## src/rtl/fir_filter_tdm.sv

```systemverilog
// Time-multiplexed FIR filter: one shared MAC, TAPS cycles per output sample,
// runtime-loadable coefficients, rounded/saturated output, valid/ready on both sides.
module fir_filter_tdm #(
  parameter int DATA_W = 8,
  parameter int COEF_W = 8,
  parameter int TAPS   = 8,
  parameter int OUT_W  = 16,
  parameter int SHIFT  = 0,
  localparam int AW    = $clog2(TAPS)
) (
  input  logic                     clk,
  input  logic                     reset,
  input  logic signed [DATA_W-1:0] x,
  input  logic                     in_valid,
  output logic                     in_ready,
  output logic signed [OUT_W-1:0]  y,
  output logic                     out_valid,
  input  logic                     out_ready,
  input  logic                     coef_we,
  input  logic [AW-1:0]            coef_addr,
  input  logic signed [COEF_W-1:0] coef_wdata,
  output logic                     coef_err,
  input  logic                     clear_hist
);

  localparam int PROD_W = DATA_W + COEF_W;
  localparam int ACC_W  = PROD_W + AW;
  localparam int EXT_W  = (ACC_W > OUT_W) ? ACC_W + 1 : OUT_W + 1;
  localparam logic [AW-1:0] LAST = AW'(TAPS - 1);
  localparam logic signed [EXT_W-1:0] RND_BIAS =
    (SHIFT > 0) ? (EXT_W'(1) << ((SHIFT > 0) ? SHIFT - 1 : 0)) : '0;
  localparam logic signed [EXT_W-1:0] OUT_MAX =
    {{(EXT_W-OUT_W+1){1'b0}}, {(OUT_W-1){1'b1}}};
  localparam logic signed [EXT_W-1:0] OUT_MIN =
    {{(EXT_W-OUT_W+1){1'b1}}, {(OUT_W-1){1'b0}}};

  typedef enum logic [1:0] {IDLE, MAC, OUT} state_t;

  state_t                    state_reg, state_next;
  logic signed [DATA_W-1:0]  hist_reg [TAPS];
  logic signed [COEF_W-1:0]  coef_reg [TAPS];
  logic [AW-1:0]             wptr_reg, rd_idx_reg, k_reg;
  logic signed [ACC_W-1:0]   acc_reg, acc_sum, prod_ext;
  logic signed [OUT_W-1:0]   y_reg, sat_val;
  logic                      coef_err_reg;

  logic                      idle, accept, coef_ok, k_last;
  logic [AW-1:0]             wptr_eff, wptr_inc;
  logic [TAPS-1:0]           hist_hit, coef_hit;
  logic signed [PROD_W-1:0]  prod;
  logic signed [EXT_W-1:0]   acc_ext, rnd;

  assign idle     = (state_reg == IDLE);
  assign accept   = idle && in_valid;
  assign coef_ok  = idle && coef_we && ({1'b0, coef_addr} < (AW+1)'(TAPS));
  // A clear in the accept cycle restarts the history at slot 0 before x is stored.
  assign wptr_eff = clear_hist ? '0 : wptr_reg;
  assign wptr_inc = (wptr_eff == LAST) ? '0 : wptr_eff + 1'b1;
  assign k_last   = (k_reg == LAST);

  genvar gi;
  generate
    for (gi = 0; gi < TAPS; gi++) begin : g_tap
      assign hist_hit[gi] = accept && (wptr_eff == AW'(gi));
      assign coef_hit[gi] = coef_ok && (coef_addr == AW'(gi));
    end
  endgenerate

  always_ff @(posedge clk or posedge reset) begin
    if (reset) begin
      for (int i = 0; i < TAPS; i++) begin
        hist_reg[i] <= '0;
        coef_reg[i] <= '0;
      end
    end else begin
      for (int i = 0; i < TAPS; i++) begin
        if (hist_hit[i])
          hist_reg[i] <= x;
        else if (idle && clear_hist)
          hist_reg[i] <= '0;
        if (coef_hit[i])
          coef_reg[i] <= coef_wdata;
      end
    end
  end

  // Shared multiply-accumulate; the sum of the final MAC cycle feeds rounding directly.
  assign prod     = coef_reg[k_reg] * hist_reg[rd_idx_reg];
  assign prod_ext = {{(ACC_W-PROD_W){prod[PROD_W-1]}}, prod};
  assign acc_sum  = acc_reg + prod_ext;
  assign acc_ext  = {{(EXT_W-ACC_W){acc_sum[ACC_W-1]}}, acc_sum};
  assign rnd      = (acc_ext + RND_BIAS) >>> SHIFT;

  always_comb begin
    sat_val = rnd[OUT_W-1:0];
    if (rnd > OUT_MAX)
      sat_val = OUT_MAX[OUT_W-1:0];
    else if (rnd < OUT_MIN)
      sat_val = OUT_MIN[OUT_W-1:0];
  end

  always_ff @(posedge clk or posedge reset) begin
    if (reset) begin
      state_reg    <= IDLE;
      wptr_reg     <= '0;
      rd_idx_reg   <= '0;
      k_reg        <= '0;
      acc_reg      <= '0;
      y_reg        <= '0;
      coef_err_reg <= 1'b0;
    end else begin
      state_reg    <= state_next;
      coef_err_reg <= coef_we && !coef_ok;
      case (state_reg)
        IDLE: begin
          if (accept) begin
            wptr_reg   <= wptr_inc;
            rd_idx_reg <= wptr_eff;
            k_reg      <= '0;
            acc_reg    <= '0;
          end else if (clear_hist) begin
            wptr_reg <= '0;
          end
        end
        MAC: begin
          acc_reg    <= acc_sum;
          k_reg      <= k_reg + 1'b1;
          rd_idx_reg <= (rd_idx_reg == '0) ? LAST : rd_idx_reg - 1'b1;
          if (k_last)
            y_reg <= sat_val;
        end
        default: ;
      endcase
    end
  end

  always_comb begin
    state_next = state_reg;
    in_ready   = 1'b0;
    out_valid  = 1'b0;
    case (state_reg)
      IDLE: begin
        in_ready = 1'b1;
        if (in_valid)
          state_next = MAC;
      end
      MAC: begin
        if (k_last)
          state_next = OUT;
      end
      OUT: begin
        out_valid = 1'b1;
        if (out_ready)
          state_next = IDLE;
      end
      default: state_next = IDLE;
    endcase
  end

  assign y        = y_reg;
  assign coef_err = coef_err_reg;

endmodule

```

## config.mk

```make
export PLATFORM = ihp-sg13g2
export DESIGN_NAME = fir_filter_tdm
export DESIGN_NICKNAME = d
export VERILOG_FILES = /design/src/rtl/fir_filter_tdm.sv
export SDC_FILE = /design/constraint.sdc
export NUM_CORES = 1
export LEC_CHECK = 0
export BUFFER_PORTS_ARGS = -buffer_cell sg13g2_buf_2
export CAP_MARGIN = 15
export CORE_ASPECT_RATIO = 1.4
export CORE_MARGIN = 20
export CORE_UTILIZATION = 45
export CTS_CLUSTER_SIZE = 4
export DETAILED_ROUTE_END_ITERATION = 12
export PLACE_DENSITY = 0.66
export SKIP_LAST_GASP = 1
export SLEW_MARGIN = 30
export SYNTH_ARGS = -nofsm -noshare
export SYNTH_HDL_FRONTEND = slang
export SYNTH_SLANG_ARGS = --single-unit
export TNS_END_PERCENT = 10
```

## constraint.sdc

```tcl
create_clock -name clk -period 8 [get_ports clk]
set_input_delay 0.4 -clock clk [delete_from_list [all_inputs] [get_ports clk]]
set_output_delay 0.4 -clock clk [all_outputs]
set_load 0.05 [all_outputs]
```

==> results by group, run 1 <==
Status
  – Failing checks: max-fanout violations
  – Outcome: finished with violations

Synth
  – Largest family of logic cells by synthesized area: simple AND/OR/NAND/NOR gates
  – Mapped Area: 0.0237 mm²
  – Distinct cells, synth: 40
  – Syn avg cell area: 15.2 µm²
  – Mapped Cells: 1,565
  – Synth Warn #: 1
  – Sequential share of the synthesized area: 36.1%
  – Post-synth top area share: 36.1%
  – Post-synthesis mux area share: 11.6%
  – Main area contributors after synthesis: dfrbpq_1 36%, xnor2_1 7.9%, nand2_1 7.4%
  – #FFs+latches synth: 175
  – Synth area leader: dfrbpq_1
  – Compound-Gate Fraction of Synth Area: 13.8%
  – Basic-gate share of the synthesized area counting and, or, nand and nor cells: 18.9%
  – Post-synthesis xor/xnor area fraction: 9.96%
  – Syn_nets: 1,590

Worst setup path
  – Worst Setup SP: rd_idx_reg[1]
  – Crit Path Class: reg -> reg
  – R2r startpoint: rd_idx_reg[1]
  – Crit. End Element: register
  – Cell depth of the worst flop-to-flop path: 25
  – Arr. time, crit path: 5.30 ns
  – R2r setup slk: 2.95 ns
  – Reg2reg end: y[4]
  – Crit path launch type: register
  – Maximum fanout along the worst path: 8
  – Worst endpoint required time: 8.25 ns

Layout
  – FF+latch area: 0.00857 mm²
  – Share of layout cells above drive strength 1: 7.11%
  – Area of the multi-input gates: 0.0129 mm²
  – Fillers: 3,069
  – # diodes: 0
  – Design area: 0.0247 mm²
  – Fin nets: 1,630
  – P&R area growth vs syn: 3.97%

CTS
  – Postcts setup bufs: 0
  – Max clock buf depth: 3
  – Root Buffer: buf_8
  – Clock sink count: 175
  – Worst-path clk slew: 0.03 ns
  – H-Tree Depth: 5
  – CTS tree: built
  – Post-CTS Hold Buffers: 0
  – Latest clock arrival within the worst-skew pair: 0.39 ns
  – CTS Buf Count: 49
  – Post-CTS Resized: 0

GRT
  – Total GRT Usage: 7.94%
  – Grt ovf: 0
  – Initial antenna violation count: 0
  – Vias in the first global route: 10.6k
  – Largest net degree at the start of global routing: 17
  – First-pass GRT wire length: 69,800 µm

Die
  – Die height: 312 µm
  – Die Wd: 234 µm
  – Die footprint: 0.0730 mm²
  – I/O pin count: 44
  – Tap Count: 0
  – Initial Utilization: 45.6%
  – Core ar.: 0.0520 mm²
  – FP Rows: 71

Timing
  – Max-fanout violation count: 1
  – Max Freq: 0.198 GHz
  – Final setup violation count: 0
  – Slew HR: 65.3%
  – Setup TNS: 0 ns
  – Hold Fails Final Rpt: 0
  – Layout Skew: 0.0238 ns
  – Period utilisation layout: 63.1%
  – Minimum clock period: 5.05 ns
  – RSZ-0062 raised after global routing: false
  – Slew Viols, Final: 0
  – Worst-margin pin slew: 0.870 ns

Place
  – Placed inst area: 0.0231 mm²
  – Gpl congestion: 0.494
  – Buffers added on ports: 43
  – DP Wirelength: 34,400 µm

Power and ir drop
  – Internal power: 3.35 mW
  – Comb power frac: 48.3%
  – Seq pwr share: 34.8%
  – Clock share of power: 16.9%
  – NetSw: 1.90 mW
  – Max rail drop VDD: 8.98 mV
  – Power density cells: 213 mW/mm²
  – Leak Pwr: 1840 nW
  – Switching part of the total: 36.2%

Hold path
  – Hold path cells: 3
  – Worst min path class: in -> reg
  – Hold_sp: out_ready
  – Hold EP: state_reg[1]

Detailed routing
  – Routed WL: 43,800 µm
  – DRC errors left: 0
  – Routed len/inst: 27.1 µm
  – Vias: 10.9k
  – Post-route ant nets: 0
  – Drt pass-1 iters: 4
  – Vias/cell: 6.74
  – Drt initial violations: 758

Flow run
  – Max cap viols: 0
## power by group through the flow
stage                     clock network, mW  logic [mW]  registers [mW]
after floorplan                           0        2.26            1.81
after global placement                    0        2.48            1.83
after detailed placement                  0        2.52            1.84
after CTS                             0.893        2.54            1.83
after global routing                  0.935        2.81            1.85
final                                 0.887        2.54            1.83
## area by class of cell
class,count,area share (%)
Clock inverter,15,0.331
Timing Repair Buffer,165,5.17
Multi-Input combinational cell,1147,52.2
Clock buffer,49,6.09
Inverter,67,1.48
Sequential cell,175,34.7
## cell usage after synthesis
library cell and count:
nand2_1 241, o21ai_1 181, dfrbpq_1 175, xnor2_1 129
buf_1 108, mux2_1 83, nor2_1 76, inv_1 66
a21oi_1 58, nand3_1 48, a22oi_1 41, and2_1 35
xor2_1 34, mux4_1 32, nand2b_1 29, a21o_1 28
buf_8 26, nand4_1 25, buf_2 22, buf_4 19
a221oi_1 16, nor3_1 16, nor2b_1 15, or2_1 15
nor4_1 7, nand2_2 6, a21oi_2 5, nand3b_1 4
or3_1 4, and3_1 3, or4_1 3, and3_2 2
and4_1 2, mux2_2 2, nand2b_2 2, nor2_2 2
nor3_2 2, buf_16 1, inv_2 1, nor2b_2 1
## routing by layer
metal / up-vias / track usage (%) / routed length [µm]
Metal1: 5536 / - / -
Metal2: 5075 / 22.2 / 25100
Metal3: 289 / 10.7 / 16700
Metal4: 4 / 0.107 / 1950
Metal5: - / 0 / 12
## through the flow
stage | power, mW | cells | hold slack (ns) | setup slack [ns] | utilization, %
after floorplan | 4.07 | 1565 | 0.266 | 4.42 | -
after global placement | 4.31 | 1554 | 0.275 | 3.14 | 44.4
after detailed placement | 4.36 | 1554 | 0.279 | 2.99 | 44.4
after CTS | 5.26 | 1618 | 0.193 | 2.94 | 47.4
after global routing | 5.59 | 1618 | 0.205 | 2.57 | 47.4
final | 5.25 | 1618 | 0.221 | 2.95 | 47.4
## layout by cell type (no fill, tap or decap), types with 25 or more instances in the layout
cell type	n
mux4_1	32
xnor2_1	129
buf_8	33
buf_2	43
and2_1	35
a21o_1	28
inv_1	81
mux2_1	83
nand4_1	25
a21oi_1	58
o21ai_1	181
nand3_1	48
a22oi_1	41
dfrbpq_1	175
nor2_1	76
xor2_1	34
buf_1	122
nand2_1	241
nand2b_1	29
## how the worst max path moves through the flow
stage,cells after the start,slack (ns),to
3_3_place_gp,25,3.14,y[3]
6_report,25,2.95,y[4]
5_1_grt,25,2.57,y[4]
2_1_floorplan,1,4.42,acc_reg[0]
4_1_cts,24,2.94,y[4]
3_5_place_dp,24,2.99,y[4]
## cells by family after synthesis
| logic type | Yosys count |
|---|---|
| xor+xnor | 163 |
| flops | 175 |
| simple gates | 538 |
| compound gates | 329 |
| mux | 117 |
| buf+inv | 243 |
## critical path: stages, from the launching register on
cell      delay, ns
dfrbpq_1       0.33
buf_1          0.26
buf_1          0.39
mux4_1         0.28
mux2_1         0.22
buf_1          0.21
buf_1          0.19
a21o_1         0.15
nand3_1        0.15
and2_1         0.12
xnor2_1        0.13
or2_1          0.16
a21oi_2        0.15
and2_1         0.16
a221oi_1       0.09
nand2b_2       0.14
a221oi_1       0.25
nor3_2         0.10
a221oi_1       0.31
a21oi_2        0.16
a221oi_1       0.24
nor3_2         0.09
nand2b_2       0.14
a21oi_2        0.16
buf_1          0.23
a22oi_1        0.10
No activity file was read; power rests on OpenSTA's default activity.
==> run 2: changes to the inputs <==
--- a/config.mk
+++ b/config.mk
@@ -5,6 +5,7 @@
 export SDC_FILE = /design/constraint.sdc
 export NUM_CORES = 1
 export LEC_CHECK = 0
+export ABC_AREA = 1
 export BUFFER_PORTS_ARGS = -buffer_cell sg13g2_buf_2
 export CAP_MARGIN = 15
 export CORE_ASPECT_RATIO = 1.4
@@ -12,7 +13,7 @@
 export CORE_UTILIZATION = 45
 export CTS_CLUSTER_SIZE = 4
 export DETAILED_ROUTE_END_ITERATION = 12
-export PLACE_DENSITY = 0.66
+export PLACE_DENSITY = 0.68
 export SKIP_LAST_GASP = 1
 export SLEW_MARGIN = 30
 export SYNTH_ARGS = -nofsm -noshare
==> constraint.sdc (replaced) <==
create_clock -name clk -period 4.5 [get_ports clk]
set_input_delay 0.225 -clock clk [delete_from_list [all_inputs] [get_ports clk]]
set_output_delay 0.225 -clock clk [all_outputs]
set_load 0.05 [all_outputs]
==> run 2 against run 1 <==
Compared with the run above:
- the run still ends with max-fanout violations unresolved
- clock skew fell by 0.018 ns
- sequential share of layout area is 0.25 points higher
- clock-buffer cell count unchanged
- critical endpoint is now y[11]
- die area fell by 4.6%
- register-to-register slack worse by 2.7 ns
- synthesized cell count rose by 8.1%
- largest cell class unchanged
- first-iteration DRC count is 27% lower
- global-route usage grew 0.35 points
- maximum frequency up 20%
- critical path depth increased by 15
- hold slack worse by 0.17 ns
- via count is 0.94% higher
==> results by group, run 2 <==
Die
  – Die height: 304 µm
  – FP Rows: 69
  – Core ar.: 0.0491 mm²
  – Initial Utilization: 45.8%
  – Die footprint: 0.0696 mm²
  – Die Wd: 229 µm
  – Tap Count: 0
  – I/O pin count: 44

CTS
  – Worst-path clk slew: 0.03 ns
  – H-Tree Depth: 5
  – Post-CTS Hold Buffers: 0
  – Latest clock arrival within the worst-skew pair: 0.38 ns
  – Root Buffer: buf_8
  – CTS tree: built
  – CTS Buf Count: 49
  – Clock sink count: 175
  – Max clock buf depth: 3

Detailed routing
  – Drt initial violations: 554
  – DRC errors left: 0
  – Drt pass-1 iters: 5
  – Routed WL: 43,400 µm
  – Routed len/inst: 23.4 µm
  – Vias/cell: 5.92
  – Post-route ant nets: 0
  – Vias: 11.0k

Layout
  – Fillers: 2,972
  – Fin nets: 1,870
  – # diodes: 0
  – Commonest non-fill, non-tap cell in the layout: nand2_1
  – Share of layout cells above drive strength 1: 11.7%
  – Area of the multi-input gates: 0.0121 mm²
  – Most frequent cells in the layout: 378 x nand2_1, 174 x dfrbpq_1, 171 x o21ai_1, 165 x inv_1, 149 x nor2_1
  – Design area: 0.0245 mm²
  – P&R area growth vs syn: 9.17%
  – FF+latch area: 0.00857 mm²

Worst setup path
  – Crit. End Element: register
  – WP depth: 40
  – Timing endpoint of the critical path: y[11]
  – Maximum fanout along the worst path: 8
  – Worst path slowest cell: dfrbpq_2
  – Reg2reg end: y[11]
  – R2r setup slk: 0.30 ns
  – CP peak stage delay: 0.22 ns
  – Crit path top cell by count: nand2_2
  – Cell depth of the worst flop-to-flop path: 40
  – Worst endpoint required time: 4.75 ns
  – CP top delay family: simple AND/OR/NAND/NOR gates
  – Worst Setup SP: rd_idx_reg[2]
  – Crit path launch type: register
  – Arr. time, crit path: 4.45 ns
  – R2r startpoint: rd_idx_reg[2]
  – Crit Path Class: reg -> reg
  – CP bufs+invs: 5

Timing
  – Layout Skew: 0.00591 ns
  – Max Freq: 0.238 GHz
  – Final setup violation count: 0
  – Hold Fails Final Rpt: 0
  – Worst hold slack: 0.0534 ns
  – Max-fanout violation count: 1
  – Minimum clock period: 4.20 ns
  – Worst-margin pin slew: 0.689 ns
  – Slew Viols, Final: 0
  – Slew HR: 72.5%
  – Period utilisation layout: 93.4%

Synth
  – Most frequent cell after synthesis: nand2_1
  – Synth Warn #: 1
  – Distinct cells, synth: 32
  – Synth area leader: dfrbpq_1
  – Sequential share of the synthesized area: 38.2%
  – Mapped Area: 0.0225 mm²
  – Mapped Cells: 1,691
  – Post-synth top area share: 38.2%
  – Syn_nets: 1,716
  – Top_reg_cell synth: dfrbpq_1
  – Syn avg cell area: 13.3 µm²
  – Top cells by count, synth: 380 x nand2_1, 175 x dfrbpq_1, 171 x o21ai_1
  – Main area contributors after synthesis: dfrbpq_1 38%, nand2_1 12%, o21ai_1 6.9%
  – #FFs+latches synth: 175

GRT
  – Total GRT Usage: 8.29%
  – Grt ovf: 0
  – First-pass GRT wire length: 68,500 µm
  – Initial antenna violation count: 0
  – Largest net degree at the start of global routing: 17
  – Vias in the first global route: 11.0k

Place
  – Buffers added on ports: 43
  – Placed inst area: 0.0227 mm²
  – Gpl congestion: 0.499
  – DP Wirelength: 34,700 µm

Status
  – Outcome: finished with violations
  – Failing checks: max-fanout violations

Hold path
  – Worst min path class: in -> reg

Flow run
  – Max cap viols: 0
## run 2: cell types whose count changed after synthesis, sizes merged, moves of 33 or more
| cell | change |
|---|---|
| inv | +92 |
| buf | -118 |
| a22oi | -39 |
| nor2 | +84 |
| mux2 | -85 |
| nand2b | +51 |
| nand3 | +51 |
| a21oi | +33 |
| nand2 | +195 |
## run 2: what timing repair did
item                                    CTS  global route
setup buffers                             0            21
endpoints found under the setup margin    0            15
hold endpoints to repair                  0             0
gates resized for setup                   0            13
## run 2: final cells by class
class | count | area share (%)
clock inverters | 15 | 0.333
inverters | 159 | 3.67
flip-flops and latches | 175 | 35.0
repair buffers | 161 | 5.54
multi-input cells | 1299 | 49.3
clock buffers | 49 | 6.14
## run 2: worst reg2reg max path, delay by kind of cell (launching register included)
family	cells	stage delay, ns
buffers and inverters	5	0.64
DFF	1	0.22
and+or+nand+nor	30	2.57
xor gates and xnor gates	2	0.36
AOI/OAI and AO/OA	3	0.30
## run 2: through the flow
stage / setup slack (ns) / cells / utilization (%) / setup TNS (ns)
floorplan: 1.09 / 1691 / - / 0
global placement: 0.232 / 1773 / 46.3 / 0
detailed placement: 0.0948 / 1773 / 46.3 / 0
CTS: 0.0787 / 1837 / 49.5 / 0
global route: -0.0141 / 1858 / 50.0 / -0.0200
finish: 0.297 / 1858 / 50.0 / 0
## run 2: worst min-delay path by stage
stage,cells past startpoint,start,slack [ns],end
after floorplan,2,hist_reg[13],0.27,hist_reg[13]
after global placement,2,coef_reg[61],0.28,coef_reg[61]
after detailed placement,2,hist_reg[10],0.28,hist_reg[10]
after CTS,3,coef_we,0.03,coef_err
after global routing,3,coef_we,0.02,coef_err
final,3,coef_we,0.05,coef_err
## run 2: routing by layer
layer / routed length [µm] / global-route usage, %
Metal2: 24200 / 21.5
Metal3: 16700 / 11.6
Metal4: 2470 / 1.17
Metal5: 13 / 0
## run 2: cells by family after synthesis
group	synth area share, %
AND/OR/NAND/NOR	31.0
flip-flops	38.2
XOR/XNOR	10.9
buffers and inverters	8.00
AO/OA/AOI/OAI	12.0
Power of run 2 is left out: the tool's default activity adds up to more than one toggle a clock period on the data nets, which glitch-free logic cannot reach.
==> run 3: changes to the inputs <==
--- a/config.mk
+++ b/config.mk
@@ -13,7 +13,6 @@
 export CORE_UTILIZATION = 45
 export CTS_CLUSTER_SIZE = 4
 export DETAILED_ROUTE_END_ITERATION = 12
-export PLACE_DENSITY = 0.68
 export SKIP_LAST_GASP = 1
 export SLEW_MARGIN = 30
 export SYNTH_ARGS = -nofsm -noshare
==> constraint.sdc (replaced) <==
create_clock -name clk -period 4.7 [get_ports clk]
set_input_delay 0.235 -clock clk [delete_from_list [all_inputs] [get_ports clk]]
set_output_delay 0.235 -clock clk [all_outputs]
set_load 0.05 [all_outputs]
==> run 3 against run 2 <==
Compared with the run above:
- the flow still finishes with violations (max-fanout violations)
- critical path depth did not move
- global-route usage increased by 0.14 points
- non-clock buffer count decreased by 10
- setup slack improved by 0.17 ns
- clock skew up 0.00098 ns
- sequential cell count unchanged
- first-iteration DRC count down 0.90%
- sequential share of layout area increased by 0.22 points
- largest cell class unchanged
- highest routed layer is now Metal4
==> results by group, run 3 (synthesis results as in run 2) <==
Die
  – I/O pin count: 44
  – FP Rows: 69
  – Die footprint: 0.0696 mm²
  – Initial Utilization: 45.8%
  – Die height: 304 µm
  – Die Wd: 229 µm
  – Core ar.: 0.0491 mm²
  – Tap Count: 0

GRT
  – Vias in the first global route: 11.0k
  – Largest net degree at the start of global routing: 17
  – Total GRT Usage: 8.43%
  – Initial antenna violation count: 0
  – Grt ovf: 0
  – First-pass GRT wire length: 69,800 µm

Place
  – Pre-CTS setup slack: 0.228 ns
  – Placed inst area: 0.0227 mm²
  – Gpl congestion: 0.482
  – DP Wirelength: 34,600 µm
  – Placed cells: 1,775
  – Buffers added on ports: 43

Detailed routing
  – Post-route ant nets: 0
  – Drt pass-1 iters: 4
  – Drt initial violations: 549
  – Routed WL: 43,800 µm
  – Vias/cell: 5.95
  – DRC errors left: 0
  – Routed len/inst: 23.7 µm
  – Vias: 11.0k

Worst setup path
  – Crit. End Element: register
  – CP top delay family: simple AND/OR/NAND/NOR gates
  – Crit path top cell by count: nand2_2
  – Worst endpoint required time: 4.96 ns
  – CP bufs+invs: 4
  – Crit path launch type: register
  – Maximum fanout along the worst path: 8
  – Crit Path Class: reg -> reg
  – CP peak stage delay: 0.29 ns
  – Worst path slowest cell: dfrbpq_1
  – Arr. time, crit path: 4.49 ns

Timing
  – Final worst slack: 0.468 ns
  – Setup TNS: 0 ns
  – Hold Fails Final Rpt: 0
  – Period utilisation layout: 90.0%
  – Max Freq: 0.236 GHz
  – Final setup violation count: 0
  – Slew Viols, Final: 0
  – RSZ-0062 raised after global routing: false
  – Slew HR: 71.3%
  – Max-fanout violation count: 1
  – Minimum clock period: 4.23 ns
  – Layout Skew: 0.00690 ns
  – Worst-margin pin slew: 0.718 ns

CTS
  – Max clock buf depth: 3
  – H-Tree Depth: 5
  – Root Buffer: buf_8
  – Post-CTS Hold Buffers: 0
  – Clock sink count: 175
  – CTS tree: built
  – CTS Buf Count: 49
  – Worst-path clk slew: 0.03 ns
  – Latest clock arrival within the worst-skew pair: 0.38 ns

Layout
  – Design area: 0.0244 mm²
  – Final cell count without fillers: 1,848
  – Fillers: 2,979
  – # diodes: 0
  – P&R area growth vs syn: 8.48%
  – Most frequent cells in the layout: 380 x nand2_1, 174 x dfrbpq_1, 171 x o21ai_1, 165 x inv_1, 150 x nor2_1
  – Commonest non-fill, non-tap cell in the layout: nand2_1
  – Fin nets: 1,860
  – Share of layout cells above drive strength 1: 11.1%

Hold path
  – Worst min path class: in -> reg

Status
  – Failing checks: max-fanout violations
  – Outcome: finished with violations

Flow run
  – Max cap viols: 0
-- run 3: through the flow --
stage | hold slack [ns] | utilization [%]
4_1_cts | 0.0357 | 49.4
3_3_place_gp | 0.276 | 46.2
2_1_floorplan | 0.266 | -
5_1_grt | 0.0294 | 49.6
3_5_place_dp | 0.279 | 46.2
6_report | 0.0615 | 49.6
-- run 3: layout make-up --
| cell class | instances | area [µm²] | area share (%) |
|---|---|---|---|
| Multi-Input combinational cell | 1299 | 12100 | 49.6 |
| Sequential cell | 175 | 8570 | 35.2 |
| Clock buffer | 49 | 1500 | 6.17 |
| Timing Repair Buffer | 151 | 1210 | 4.96 |
| Inverter | 159 | 900 | 3.69 |
| Clock inverter | 15 | 81.6 | 0.335 |
-- run 3: path summary, 6_finish.rpt --
kind	from	endpoint	slack [ns]	cells past startpoint
setup / recovery	k_reg[2]	y[2]	0.47	40
hold / removal	out_ready	state_reg[1]	0.06	3
setup reg to reg	k_reg[2]	y[2]	0.47	40
hold reg to reg	coef_reg[31]	coef_reg[31]	0.28	2
max in group asynchronous	reset	y[12]	3.45	6
min in group asynchronous	reset	coef_reg[3]	0.16	2
-- run 3: per-layer routing --
layer	global-route usage, %	vias up	share of wire, %	routed length, µm
Metal1	-	5791	-	-
Metal4	0.403	0	4.2	1820
Metal3	12.3	234	40	17400
Metal5	0	-	0	0
Metal2	22.1	4963	56	24600
-- run 3: timing repair --
action                                 in CTS  in global routing
endpoints found under the hold margin       0                  0
setup endpoints to repair                   0                 15
setup buffers                               0                  9
resized for setup                           0                  7
-- run 3: worst reg2reg max path: cells and delay by family (launching register included) --
family	cells	stage delay, ns
xor+xnor	1	0.21
simple gates	30	2.18
flops	1	0.29
buf+inv	4	0.68
compound gates	5	0.76
Power of run 3 is left out for the same reason.
